File: src/rtl/hamming_decoder.sv
// -----------------------------------------------------------------------------
// hamming_decoder
//   Receive-side Hamming(12,8) single-error-correcting decoder. A codeword is
//   accepted over a valid/ready handshake. Its syndrome is accumulated one bit
//   position per cycle. A single-bit error is then corrected, and the 8 data
//   bits are presented with status flags over a second valid/ready handshake.
//   Saturating event counters track corrected and uncorrectable words for
//   link-health monitoring.
//
//   Code layout (bit p-1 of code_in holds Hamming position p, p = 1..12):
//     parity  : positions 1, 2, 4, 8 (even parity)
//     data    : d0..d7 at positions 3, 5, 6, 7, 9, 10, 11, 12
//
// Ports
//   clk               in   clock, rising edge
//   rst               in   synchronous active-high reset
//   in_valid          in   codeword offered on code_in
//   in_ready          out  decoder idle and able to accept a codeword
//   code_in           in   12-bit codeword
//   out_valid         out  decoded result valid, held until taken
//   out_ready         in   downstream accepts the result
//   data_out          out  corrected data d7..d0
//   syndrome          out  syndrome computed for this word
//   err_corrected     out  syndrome 1..12, one bit flipped
//   err_uncorrectable out  syndrome 13..15
//   corr_count        out  saturating count of corrected words
//   uncorr_count      out  saturating count of uncorrectable words
// -----------------------------------------------------------------------------
module hamming_decoder #(
  parameter int CNT_W = 16
) (
  input  logic             clk,
  input  logic             rst,
  input  logic             in_valid,
  output logic             in_ready,
  input  logic [11:0]      code_in,
  output logic             out_valid,
  input  logic             out_ready,
  output logic [7:0]       data_out,
  output logic [3:0]       syndrome,
  output logic             err_corrected,
  output logic             err_uncorrectable,
  output logic [CNT_W-1:0] corr_count,
  output logic [CNT_W-1:0] uncorr_count
);

  typedef enum logic [1:0] {
    ST_IDLE = 2'd0,
    ST_SCAN = 2'd1,
    ST_CORR = 2'd2,
    ST_OUT  = 2'd3
  } state_e;

  localparam logic [CNT_W-1:0] CNT_MAX = {CNT_W{1'b1}};

  state_e           state_q;
  logic [11:0]      code_q;
  logic [3:0]       pos_q;
  logic [3:0]       acc_q;
  logic [3:0]       acc_d;
  logic             out_valid_q;
  logic [7:0]       data_q;
  logic [7:0]       data_d;
  logic [3:0]       syn_q;
  logic             err_c_q;
  logic             err_u_q;
  logic [CNT_W-1:0] corr_cnt_q;
  logic [CNT_W-1:0] uncorr_cnt_q;
  logic             correctable;
  logic             uncorrectable;
  logic [11:0]      fixed_code;

  // Syndrome step: fold the current position index in when its bit is set.
  // pos_q only ranges 1..12 while scanning, so pos_q-1 stays inside code_q.
  always_comb begin
    acc_d = acc_q;
    if (code_q[pos_q - 4'd1]) begin
      acc_d = acc_q ^ pos_q;
    end
  end

  assign correctable   = (acc_q != 4'd0) && (acc_q <= 4'd12);
  assign uncorrectable = (acc_q >= 4'd13);

  // NOTE: every variable written in always_comb gets a default first, so no
  // path leaves it unassigned and no latch is inferred.
  always_comb begin
    fixed_code = code_q;
    if (correctable) begin
      fixed_code[acc_q - 4'd1] = ~code_q[acc_q - 4'd1];
    end
    data_d = {fixed_code[11], fixed_code[10], fixed_code[9], fixed_code[8],
              fixed_code[6],  fixed_code[5],  fixed_code[4], fixed_code[2]};
  end

  // NOTE: all state here is sequential and uses non-blocking assignments so
  // every register samples pre-edge values regardless of statement order.
  always_ff @(posedge clk) begin
    if (rst) begin
      state_q      <= ST_IDLE;
      code_q       <= '0;
      pos_q        <= '0;
      acc_q        <= '0;
      out_valid_q  <= 1'b0;
      data_q       <= '0;
      syn_q        <= '0;
      err_c_q      <= 1'b0;
      err_u_q      <= 1'b0;
      corr_cnt_q   <= '0;
      uncorr_cnt_q <= '0;
    end else begin
      case (state_q)
        ST_IDLE: begin
          if (in_valid) begin
            code_q  <= code_in;
            acc_q   <= '0;
            pos_q   <= 4'd1;
            state_q <= ST_SCAN;
          end
        end
        ST_SCAN: begin
          acc_q <= acc_d;
          pos_q <= pos_q + 4'd1;
          if (pos_q == 4'd12) begin
            state_q <= ST_CORR;
          end
        end
        ST_CORR: begin
          data_q      <= data_d;
          syn_q       <= acc_q;
          err_c_q     <= correctable;
          err_u_q     <= uncorrectable;
          out_valid_q <= 1'b1;
          if (correctable && (corr_cnt_q != CNT_MAX)) begin
            corr_cnt_q <= corr_cnt_q + CNT_W'(1);
          end
          if (uncorrectable && (uncorr_cnt_q != CNT_MAX)) begin
            uncorr_cnt_q <= uncorr_cnt_q + CNT_W'(1);
          end
          state_q <= ST_OUT;
        end
        ST_OUT: begin
          // Result registers are left untouched here, so they stay stable
          // under backpressure until the handshake completes.
          if (out_ready) begin
            out_valid_q <= 1'b0;
            state_q     <= ST_IDLE;
          end
        end
        default: state_q <= ST_IDLE;
      endcase
    end
  end

  assign in_ready          = (state_q == ST_IDLE);
  assign out_valid         = out_valid_q;
  assign data_out          = data_q;
  assign syndrome          = syn_q;
  assign err_corrected     = err_c_q;
  assign err_uncorrectable = err_u_q;
  assign corr_count        = corr_cnt_q;
  assign uncorr_count      = uncorr_cnt_q;

endmodule
File: config.mk
export PLATFORM = ihp-sg13g2
export DESIGN_NAME = hamming_decoder
export DESIGN_NICKNAME = d
export VERILOG_FILES = /design/src/rtl/hamming_decoder.sv
export SDC_FILE = /design/constraint.sdc
export NUM_CORES = 1
export LEC_CHECK = 0
export BUFFER_PORTS_ARGS = -buffer_cell sg13g2_buf_2
export CAP_MARGIN = 15
export CORE_MARGIN = 18
export CORE_UTILIZATION = 63
export CTS_BUF_LIST = sg13g2_buf_8
export DETAILED_ROUTE_END_ITERATION = 7
export GPL_TIMING_DRIVEN = 0
export MAX_ROUTING_LAYER = Metal4
export PLACE_DENSITY_LB_ADDON = 0.25
export SYNTH_ARGS = -nofsm -noshare
export SYNTH_HDL_FRONTEND = slang
export SYNTH_SLANG_ARGS = --single-unit
File: constraint.sdc
create_clock -name clk -period 2.8 [get_ports clk]
set_input_delay 0 -clock clk [delete_from_list [all_inputs] [get_ports clk]]
set_output_delay 0 -clock clk [all_outputs]
set_load 0.01 [all_outputs]
==> results summary, run 1 <==
The via count of the first global-routing pass was 3850. The worst setup slack after layout is 1.18 ns. The number of vias per cell came out at 5.93. The area overhead of the layout relative to synthesis is 26.6%. The initial utilization of the core area, before any placement, comes to 0.659. The minimum period implied by the final worst setup slack is 1.62 ns.

The number of antenna violations at the first check in global routing is 0. The area share of the largest cell type after synthesis is 0.476. The peak supply drop came out at 2180 uV. Ranked by instance count, the synthesized netlist is headed by dfrbpq_1 (69), nand2_1 (57), nor2_1 (39). The final clock period utilization by the worst path is 0.577. The number of instances in the placed design came out at 599. Adding up every negative setup slack in the final design gives 0 ns.

Tracing the worst setup path back leads to its startpoint at acc_q[2]. In the post-synthesis netlist, the biggest area contributors are dfrbpq_1 (48%), nand2_1 (5.8%), a21oi_1 (4.6%), mux2_1 (4.1%), nor2_1 (4.0%). The layout has 403 filler cells. The clock transition at the register clock pins on the worst setup and hold paths after CTS came out at 0.03 ns.

The synthesized design spends more area on one cell type than any other, namely dfrbpq_1. The area of the mapped netlist came out at 7110 um2. Counting stages on the worst path, the most repeated cell is and4_1.

The leakage power of the design came out at 173 nW. The run finished, with violations left. Setup repair after global routing left no endpoint under its margin. The worst-case headroom to the max-slew limit is 0.864. The startpoint identified for the worst register-to-register timing path is acc_q[2]. The setup path with the least slack is of type register to register. The most frequently used flop master after synthesis is dfrbpq_1. The layout cell share with drive strength beyond 1 is 0.142. The required time of the worst setup path came out at 2.90 ns.

The length of the first detailed-routing pass in iterations came out at 4. The chip width came out at 142 um. The floorplan die height is 142 um. The number of warnings issued by yosys is 1. The setup check on the worst reg-to-reg path leaves a slack of 1.18 ns.

The count of state elements after synthesis is 69. The arrival time at the worst endpoint is 1.72 ns. The sum of internal, switching and leakage power is 2.20 mW. The largest individual stage delay along the critical path comes from the cell nor4_2. Once detail routing completed, the nets flagged for antenna violations numbered 0. Across the placement rows, the number of tap cells is 0.

The maximum buffer depth of the clock tree came out at 2. The standard-cell row count came out at 27. The number of post-CTS setup repair buffers came out at 0.

The number of standard cells in the layout, taps in and fillers out is 640. The number of distinct library cell variants in the gate-level netlist after synthesis came out at 35. The worst setup path is captured at a register. The overall global routing resource usage is 0.150. At the later pin of the worst-skew pair, clock insertion delay measures 0.23 ns. The final routed wirelength across all metal layers came out at 15.2 mm. The tightest min-delay check is of the primary input to register type. Counting every sink on the clock net gives 69. The number of max-capacitance violations reported came out at 0. The number of violations reported at the end of detailed-routing iteration 0 is 284. Once detailed placement completed, the half-perimeter wirelength came to 11.4 mm. The number of remaining DRC errors came out at 0.

The congestion estimate from routability-driven global placement came to 0.641. The checks that failed: fanout limit. The endpoint identified for the worst register-to-register timing path is uncorr_count[14]. The depth of the most critical reg-to-reg path is 8.

TritonCTS built the clock tree. The startpoint type of the worst setup path is a register. The final net count is 647. The total overflow left after global routing is 0.

The maximum number of pins on one net before global-route repair came out at 17. The quantity of gates resized following cts is 0. The area enclosed by the die boundary is 20200 um2. The worst hold-check slack came out at 0.106 ns. Walking the worst path, the cells encountered are buf_8, buf_1, nand2_1, nor4_2, and4_1, buf_2, and4_1, nor3_2. The number of setup violations in the final report came out at 0. The maximum net fanout on the critical path came out at 8.

The share of synthesized area occupied by flip-flops and latches is 0.476. The largest clock skew in the final design is 0.00534 ns. The critical path ends at uncorr_count[14].

The routed layout has 3793 vias. The H-tree was split into 4 levels. The tree is rooted in a buf_8. A synthesized cell averages 15.9 um2. The average wire per standard cell is 23.7 um. The region available for standard cell placement spans 10800 um2. The post-synthesis instance total is 447. The first-pass GRT wire length is 24.6 mm. TritonCTS created 17 clock buffers. The total power density per cell area is 244 nW/um2. The max-fanout violation count was 1. For the pin with the worst max-slew slack, the measured transition is 0.342 ns. The I/O pin count came out at 64. On the worst path, the slowest cell contributes a delay of 0.34 ns.

The number of max-slew violations in the final report is 0. The final count of hold timing violations is 0. Input and output buffers added on the ports amount to 62. The number of buffers added to fix hold violations after cts came out at 13.

Timing analysis after detailed placement gives a worst setup slack of 1.24 ns. The number of antenna diodes in the final layout is 0. The most common cell in the synthesized netlist is dfrbpq_1. The maximum operating frequency came out at 619 MHz.
-- logic make-up after synthesis --
logic type                count (synthesis)  share of synthesized area
xor gates and xnor gates                 13                     0.0266
and+or+nand+nor                         224                      0.290
buffers and inverters                    51                     0.0536
AOI/OAI and AO/OA                        70                     0.0965
muxes                                    19                     0.0569
DFF                                      69                      0.476
other                                     1                    0.00102
-- where the power goes --
part / switching, mW / total, mW / internal (mW)
logic: 0.0589 / 0.100 / 0.0410
clock network: 0.286 / 0.739 / 0.453
registers: 0.00808 / 1.36 / 1.35
total: 0.353 / 2.20 / 1.84
-- sequential cells by signal, indices dropped and copies added (netlist names) --
signal	cells
code_q	12
pos_q	4
data_out	8
acc_q	4
syndrome	4
err_uncorrectable	1
err_corrected	1
out_valid	1
state_q	2
corr_count	16
uncorr_count	16
-- stage by stage --
stage | instance area [um2] | util
after global placement | 8160 | 0.757
after detailed placement | 8320 | 0.772
after global routing | 9000 | 0.835
after CTS | 9000 | 0.835
after floorplan | 7600 | -
final | 9000 | 0.835
-- per-layer routing --
metal   up-vias  GRT usage  wire [um]
Metal1     1918          -          -
Metal2     1723      0.286       7920
Metal3      152      0.158       6300
Metal4        0    0.00324        943
Metal5        -          -          0
-- layout by cell type (no fill, tap or decap), drive strengths merged, types with 5 or more instances in the layout --
| cell type | count |
|---|---|
| a21oi | 36 |
| a221oi | 6 |
| a22oi | 6 |
| and2 | 11 |
| and3 | 8 |
| and4 | 10 |
| buf | 132 |
| dfrbpq | 69 |
| dlygate4sd3 | 13 |
| inv | 31 |
| mux2 | 16 |
| nand2 | 57 |
| nand3 | 22 |
| nand4 | 13 |
| nor2 | 40 |
| nor2b | 16 |
| nor3 | 18 |
| nor4 | 5 |
| o21ai | 20 |
| or2 | 7 |
| or3 | 10 |
| tiehi | 69 |
| xnor2 | 5 |
| xor2 | 8 |
-- critical path: cells and delay by family (launching register included) --
family / cells / cell delay, ns
buffers and inverters: 3 / 0.33
DFF: 1 / 0.19
and+or+nand+nor: 5 / 0.97
-- area by class of cell --
class	count	area [um2]	area share
buffer	31	272	0.0303
sequential	69	3380	0.376
inverter	20	109	0.0121
clock inverter	11	59.9	0.00666
multi-input combinational	326	3340	0.371
timing repair buffer	97	934	0.104
clock buffer	17	401	0.0446
tie	69	501	0.0557
-- worst min-delay path by stage --
stage	from	to	slack (ns)	cells after the start
after floorplan	code_in[0]	code_q[0]	0.11	2
final	out_ready	out_valid	0.11	4
after CTS	out_ready	out_valid	0.1	4
after global routing	out_ready	out_valid	0.09	4
after global placement	code_in[5]	code_q[5]	0.17	3
after detailed placement	code_in[4]	code_q[4]	0.17	3
Power figures use the tool's default switching activity.
==> run 2: changes to the inputs <==
CORE_UTILIZATION = 59   (was 63)
clock period = 1.7 ns   (was 2.8 ns; I/O delays follow)
==> run 2 against run 1 <==
Effect of this change: the flow still finishes with violations (fanout limit); register-to-register slack lost 1.1 ns; die area rose by 5.0%; global-route usage down 0.92 points; hold slack got worse by 0.040 ns; core utilization decreased by 5.8 points; clock power up 65%; critical endpoint unchanged; routed wire length increased by 0.53%; final cell count unchanged; flip-flop and latch count unchanged; largest power group unchanged; setup slack worse by 1.1 ns.
==> results summary, run 2 (synthesis results as in run 1) <==
The number of buffer and inverter stages on the critical path is 3 (unchanged). The leakage power of the design was 214 nW (was 173 nW). The number of antenna violations at the first check in global routing came out at 0 (unchanged). The total inserted antenna cells came out at 0 (unchanged).

The via count of the first global-routing pass is 3780 (was 3850). The largest clock skew in the final design came to 0.00438 ns (was 0.00534 ns). The overall via count from detail_route came out at 3779 (was 3793). The first-pass GRT wire length came out at 24.8 mm (was 24.6 mm).

The largest stage delay on the critical path is 0.32 ns (was 0.34 ns). The inserted tap cell count came out at 0 (unchanged). The startpoint type of the worst setup path is a register (unchanged). The maximum net fanout on the critical path came out at 8 (unchanged).

The root buffer cell is buf_8 (unchanged). The area of the core is 11600 um2 (was 10800 um2). The clock tree from TritonCTS is done (unchanged).

The average wire per standard cell came out at 23.8 um (was 23.7 um). Commonest cells after routing, fill and taps aside: dfrbpq_1 (69), tiehi (69), buf_2 (67) (was dfrbpq_1 (69), tiehi (69), buf_2 (66)). The worst slack at placement came out at 0.149 ns (was 1.24 ns). The number of max-capacitance violations reported is 0 (unchanged). The total CTS buffers is 17 (unchanged).

The number of setup violations in the final report is 0 (unchanged). The floorplan die height is 146 um (was 142 um). The post-route antenna net violation count came out at 0 (unchanged).

The element type at the critical path end is a register (unchanged). The number of violations reported at the end of detailed-routing iteration 0 was 395 (was 284). The overall global routing resource usage came out at 0.141 (was 0.150). The area enclosed by the die boundary came out at 21200 um2 (was 20200 um2).

The total power density per cell area came out at 403 nW/um2 (was 244 nW/um2). The kind of cell with the highest combined delay on the critical path was simple AND/OR/NAND/NOR gates (unchanged). The filler cell count is 504 (was 403). The sum of internal, switching and leakage power is 3.62 mW (was 2.20 mW).

Unrepaired setup endpoints after global routing: no (unchanged). The final clock period utilization by the worst path came out at 0.934 (was 0.577). The setup TNS came to 0 ns (unchanged). The number of vias per cell is 5.90 (was 5.93). The number of max-slew violations in the final report came to 0 (unchanged). The number of levels in the clock H-tree came out at 4 (unchanged). The maximum number of pins on one net before global-route repair is 17 (unchanged). The effective utilization at floorplan is 0.614 (was 0.659). The peak supply drop is 5940 uV (was 2180 uV).

The cell repeated most along the worst path is and4_1 (unchanged). The setup slack of the worst register-to-register path came out at 0.11 ns (was 1.18 ns). The arrival time at the worst endpoint came to 1.69 ns (was 1.72 ns). The final weighted congestion in routability-driven placement came out at 0.667 (was 0.641). The length of the first detailed-routing pass in iterations came out at 5 (was 4). The TritonCTS sink count is 69 (unchanged). The kind of critical path was register to register (unchanged).

The detailed-placement wirelength estimate is 11.5 mm (was 11.4 mm). The worst-case headroom to the max-slew limit came out at 0.869 (was 0.864). CP Cell Sequence: buf_8, buf_1, nand2_1, nor4_2, and4_1, buf_2, and4_1, nor3_2 (unchanged).

The actual transition at the worst max-transition pin came out at 0.330 ns (was 0.342 ns). The minimum period implied by the final worst setup slack was 1.59 ns (was 1.62 ns). The chip width came out at 146 um (was 142 um). The final count of hold timing violations came to 0 (unchanged). The worst setup slack after layout came to 0.112 ns (was 1.18 ns). The maximum operating frequency was 630 MHz (was 619 MHz).

The required time of the worst setup path is 1.81 ns (was 2.90 ns). Failing checks: fanout limit (unchanged). The standard-cell row count is 28 (was 27). The port buffer count is 62 (unchanged).

The final routed wirelength across all metal layers came out at 15.2 mm (about the same). The layout cell share with drive strength beyond 1 came out at 0.144 (was 0.142). The clock transition at the register clock pins on the worst setup and hold paths after CTS is 0.03 ns (about the same). The number of remaining DRC errors is 0 (unchanged). The clock latency of the later-clocked register in the worst-skew pair came out at 0.22 ns (was 0.23 ns).

The core utilization of the finished layout came out at 0.777 (was 0.835). The slowest library cell on the worst path is nor4_2 (unchanged). The overflow left after global routing is 0 (unchanged).

The I/O pin count came out at 64 (unchanged). The path category of the worst min-delay check is primary input to register (unchanged). The max-fanout violation count came to 1 (unchanged).

The final net count is 647 (unchanged). Result of the run: finished, violations left (unchanged). The area overhead of the layout relative to synthesis came out at 26.6% (about the same). The maximum buffer depth of the clock tree is 2 (unchanged).
-- run 2: cell count changes in the layout (fill, tap and decap cells not counted) --
cell,previous run,this run
buf_1,46,45
buf_2,66,67
-- run 2: path summary, 6_finish.rpt --
path | cells past startpoint | from | endpoint
setup / recovery | 8 | acc_q[2] | uncorr_count[14]
hold / removal | 4 | out_ready | out_valid
setup reg to reg | 8 | acc_q[2] | uncorr_count[14]
hold reg to reg | 2 | syndrome[0] | syndrome[0]
-- run 2: power by group --
part	switching, mW	total (mW)	internal, mW
logic	0.0964	0.164	0.0675
clock network	0.476	1.22	0.746
registers	0.0135	2.24	2.22
-- run 2: what timing repair did --
| action | 4_1_cts | 5_1_grt |
|---|---|---|
| hold buffers | 13 | 0 |
| endpoints found under the setup margin | 0 | 1 |
| setup buffers | 0 | 0 |
| resized for setup | 0 | 1 |
| hold endpoints to repair | 13 | 0 |
-- run 2: stage by stage --
step	std cells	hold WS, ns	cell area [um2]
4_1_cts	640	0.0774	9000
6_report	640	0.0661	9000
2_1_floorplan	515	0.106	7600
3_5_place_dp	599	0.178	8320
3_3_place_gp	577	0.169	8160
5_1_grt	640	0.0814	9000
-- run 2: layout make-up --
type	instances	area [um2]	area share
Timing Repair Buffer	97	936	0.104
Sequential cell	69	3380	0.376
Tie cell	69	501	0.0557
Clock buffer	17	401	0.0446
Inverter	20	109	0.0121
Clock inverter	11	59.9	0.00665
Multi-Input combinational cell	326	3340	0.371
Buffer	31	272	0.0302
-- run 2: layer usage --
| layer | wire length (um) | up-vias | global-route usage |
|---|---|---|---|
| Metal3 | 6400 | 185 | 0.147 |
| Metal5 | 0 | - | - |
| Metal1 | - | 1912 | - |
| Metal4 | 920 | 0 | 0.00501 |
| Metal2 | 7930 | 1682 | 0.269 |
-- run 2: worst min-delay path: stages --
cell and delay (ns):
buf_2 0.05, nand2_1 0.08, nand2_1 0.06, a21oi_1 0.06
==> run 3: changes to the inputs <==
CELL_PAD_IN_SITES_DETAIL_PLACEMENT = 1   (was not set)
CELL_PAD_IN_SITES_GLOBAL_PLACEMENT = 1   (was not set)
CORE_UTILIZATION = 47   (was 59)
==> run 3 against run 2 <==
Effect of this change: the flow still finishes with violations (fanout limit); register-to-register slack gained 0.03 ns; combinational power is essentially flat; flip-flop and latch count is the same; die area grew 19%; via count shrank 0.98%; core utilization shrank 17 points; setup slack gained 0.029 ns; final area grew 0.10%; critical path depth grew 1; sequential share of layout area is essentially flat; clock skew shrank 0.0013 ns.
==> results summary, run 3 (synthesis results as in run 1) <==
Result of the run: finished, violations left (unchanged). Failing checks: fanout limit (unchanged). The final weighted congestion in routability-driven placement came out at 0.615 (was 0.667). The number of max-slew violations in the final report came to 0 (unchanged). The final count of hold timing violations came out at 0 (unchanged).

The peak supply drop came out at 3870 uV (was 5940 uV). The TritonCTS sink count is 69 (unchanged). The detailed-placement wirelength estimate is 12.7 mm (was 11.5 mm). The average wire per standard cell is 26.4 um (was 23.8 um). The filler cell count came out at 1032 (was 504).

The source of the worst register-to-register timing path is state_q[0] (was acc_q[2]). The first-pass GRT wire length was 27.3 mm (was 24.8 mm). The number of antenna violations at the first check in global routing came out at 0 (unchanged). The minimum period implied by the final worst setup slack was 1.56 ns (was 1.59 ns). The total inserted antenna cells is 0 (unchanged). The area of the core is 14800 um2 (was 11600 um2). The cell depth of the worst hold path is 4 (unchanged). The clock transition at the register clock pins on the worst setup and hold paths after CTS came out at 0.03 ns (about the same).

The area overhead of the layout relative to synthesis was 26.7% (was 26.6%). The max-fanout violation count is 1 (unchanged). The worst setup slack after layout came out at 0.142 ns (was 0.112 ns). The maximum net fanout on the critical path came out at 8 (unchanged). The final routed wirelength across all metal layers was 16.9 mm (was 15.2 mm). The final net count came to 648 (was 647). The arrival time at the worst endpoint is 1.65 ns (was 1.69 ns).

The required time of the worst setup path is 1.79 ns (was 1.81 ns). The root buffer cell is buf_8 (unchanged). The switching share of power came out at 0.168 (was 0.162).

The path category of the worst min-delay check is primary input to register (unchanged). The floorplan die height is 159 um (was 146 um). The internal power contribution is 3.04 mW (about the same). The footprint of the multi-input gates came out at 3340 um2 (unchanged). The layout cell share with drive strength beyond 1 was 0.145 (was 0.144). The sequential share of power is 0.613 (was 0.617).

The core utilization of the finished layout came out at 0.608 (was 0.777). The maximum buffer depth of the clock tree came to 2 (unchanged). The setup TNS came out at 0 ns (unchanged). The worst-case headroom to the max-slew limit came out at 0.866 (was 0.869). The combinational cell fraction of total power is 0.046 (was 0.045). The actual transition at the worst max-transition pin is 0.337 ns (was 0.330 ns). The area enclosed by the die boundary is 25300 um2 (was 21200 um2). The leakage power of the design came out at 336 nW (was 214 nW). The overall global routing resource usage was 0.130 (was 0.141).

The worst hold path endpoint was out_valid (unchanged). The maximum operating frequency came out at 642 MHz (was 630 MHz). The final clock period utilization by the worst path is 0.917 (was 0.934). The worst hold path startpoint is out_ready (unchanged). The largest clock skew in the final design came to 0.00306 ns (was 0.00438 ns).

The element type at the critical path end is a register (unchanged). The length of the first detailed-routing pass in iterations came out at 4 (was 5). The clock tree from TritonCTS is done (unchanged).

The clock latency of the later-clocked register in the worst-skew pair was 0.22 ns (about the same). The total Metal3 wirelength after detailed routing came to 7.05 mm (was 6.40 mm). The sequential cell area is 3380 um2 (unchanged). The port buffer count is 62 (unchanged).

Unrepaired setup endpoints after global routing: no (unchanged). The number of violations reported at the end of detailed-routing iteration 0 came out at 268 (was 395). The worst reg2reg path endpoint is data_out[7] (was uncorr_count[14]).

The inserted tap cell count came out at 0 (unchanged). The number of remaining DRC errors is 0 (unchanged). The effective utilization at floorplan is 0.480 (was 0.614). The standard-cell row count came to 32 (was 28). Commonest cells after routing, fill and taps aside: dfrbpq_1 (69), tiehi (69), buf_2 (68) (was dfrbpq_1 (69), tiehi (69), buf_2 (67)). The chip width is 159 um (was 146 um). The number of setup violations in the final report came out at 0 (unchanged). The number of max-capacitance violations reported came out at 0 (unchanged).

The worst slack at placement is 0.0734 ns (was 0.149 ns). The I/O pin count is 64 (unchanged). The setup slack of the worst register-to-register path was 0.14 ns (was 0.11 ns). The post-route antenna net violation count is 0 (unchanged). The number of levels in the clock H-tree is 4 (unchanged). The total CTS buffers is 17 (unchanged). The relative contribution of the clock network to total power was 0.341 (was 0.337). The net switching component of the power is 0.612 mW (was 0.586 mW). The overflow left after global routing is 0 (unchanged).

The overall via count from detail_route was 3742 (was 3779). The wire length on Metal2 is 9.32 mm (was 7.93 mm). The wire length on Metal4 came out at 576 um (was 920 um). The startpoint type of the worst setup path is a register (unchanged). The kind of critical path is register to register (unchanged).

The maximum number of pins on one net before global-route repair came out at 17 (unchanged). The number of vias per cell is 5.84 (was 5.90). The via count of the first global-routing pass came out at 3958 (was 3780). The total power density per cell area is 405 nW/um2 (was 403 nW/um2).

The depth of the most critical reg-to-reg path is 9 (was 8).
==> run 3: timing repair <==
item,in CTS,in global routing
gates resized for setup,0,1
setup buffers,0,1
hold buffers,13,0
endpoints found under the hold margin,13,0
endpoints found under the setup margin,0,9
==> run 3: worst max-delay path by stage <==
stage | endpoint | startpoint | depth (start not counted)
floorplan | uncorr_count[14] | state_q[0] | 7
global placement | uncorr_count[14] | state_q[0] | 7
detailed placement | data_out[7] | state_q[0] | 9
CTS | data_out[7] | state_q[0] | 9
global route | data_out[7] | state_q[0] | 9
finish | data_out[7] | state_q[0] | 9
==> run 3: layer usage <==
layer,track usage,part of all wire
Metal2,0.252,0.55
Metal3,0.136,0.42
Metal4,0,0.034
Metal5,-,0
==> run 3: final cells by class <==
type	instances	share of cell area
buffer	31	0.0302
clock buffer	17	0.0445
clock inverter	11	0.00665
inverter	20	0.0121
multi-input combinational	326	0.371
sequential	69	0.375
tie	69	0.0556
timing repair buffer	98	0.105
==> run 3: critical path, cell delays in order (launching register included) <==
cell and delay [ns]:
dfrbpq_1 0.19, buf_8 0.07, buf_1 0.15, nand2b_2 0.15, buf_1 0.14, buf_1 0.20, buf_1 0.14, buf_2 0.16
a22oi_1 0.12, o21ai_1 0.10
==> run 3: per-stage QoR <==
stage	std cells	total power, mW	cell area (um2)	hold slack (ns)
floorplan	515	2.34	7600	0.106
global placement	577	2.38	8160	0.170
detailed placement	599	2.40	8320	0.175
CTS	640	3.66	9000	0.0533
global route	641	3.75	9010	0.0932
finish	641	3.65	9010	0.0600
==> run 3: power groups by stage <==
| stage | Combinational, mW | Clock [mW] | Sequential (mW) |
|---|---|---|---|
| detailed placement | 0.142 | 0 | 2.26 |
| floorplan | 0.0925 | 0 | 2.25 |
| CTS | 0.161 | 1.26 | 2.24 |
| global route | 0.187 | 1.33 | 2.24 |
| global placement | 0.129 | 0 | 2.26 |
| finish | 0.167 | 1.24 | 2.24 |
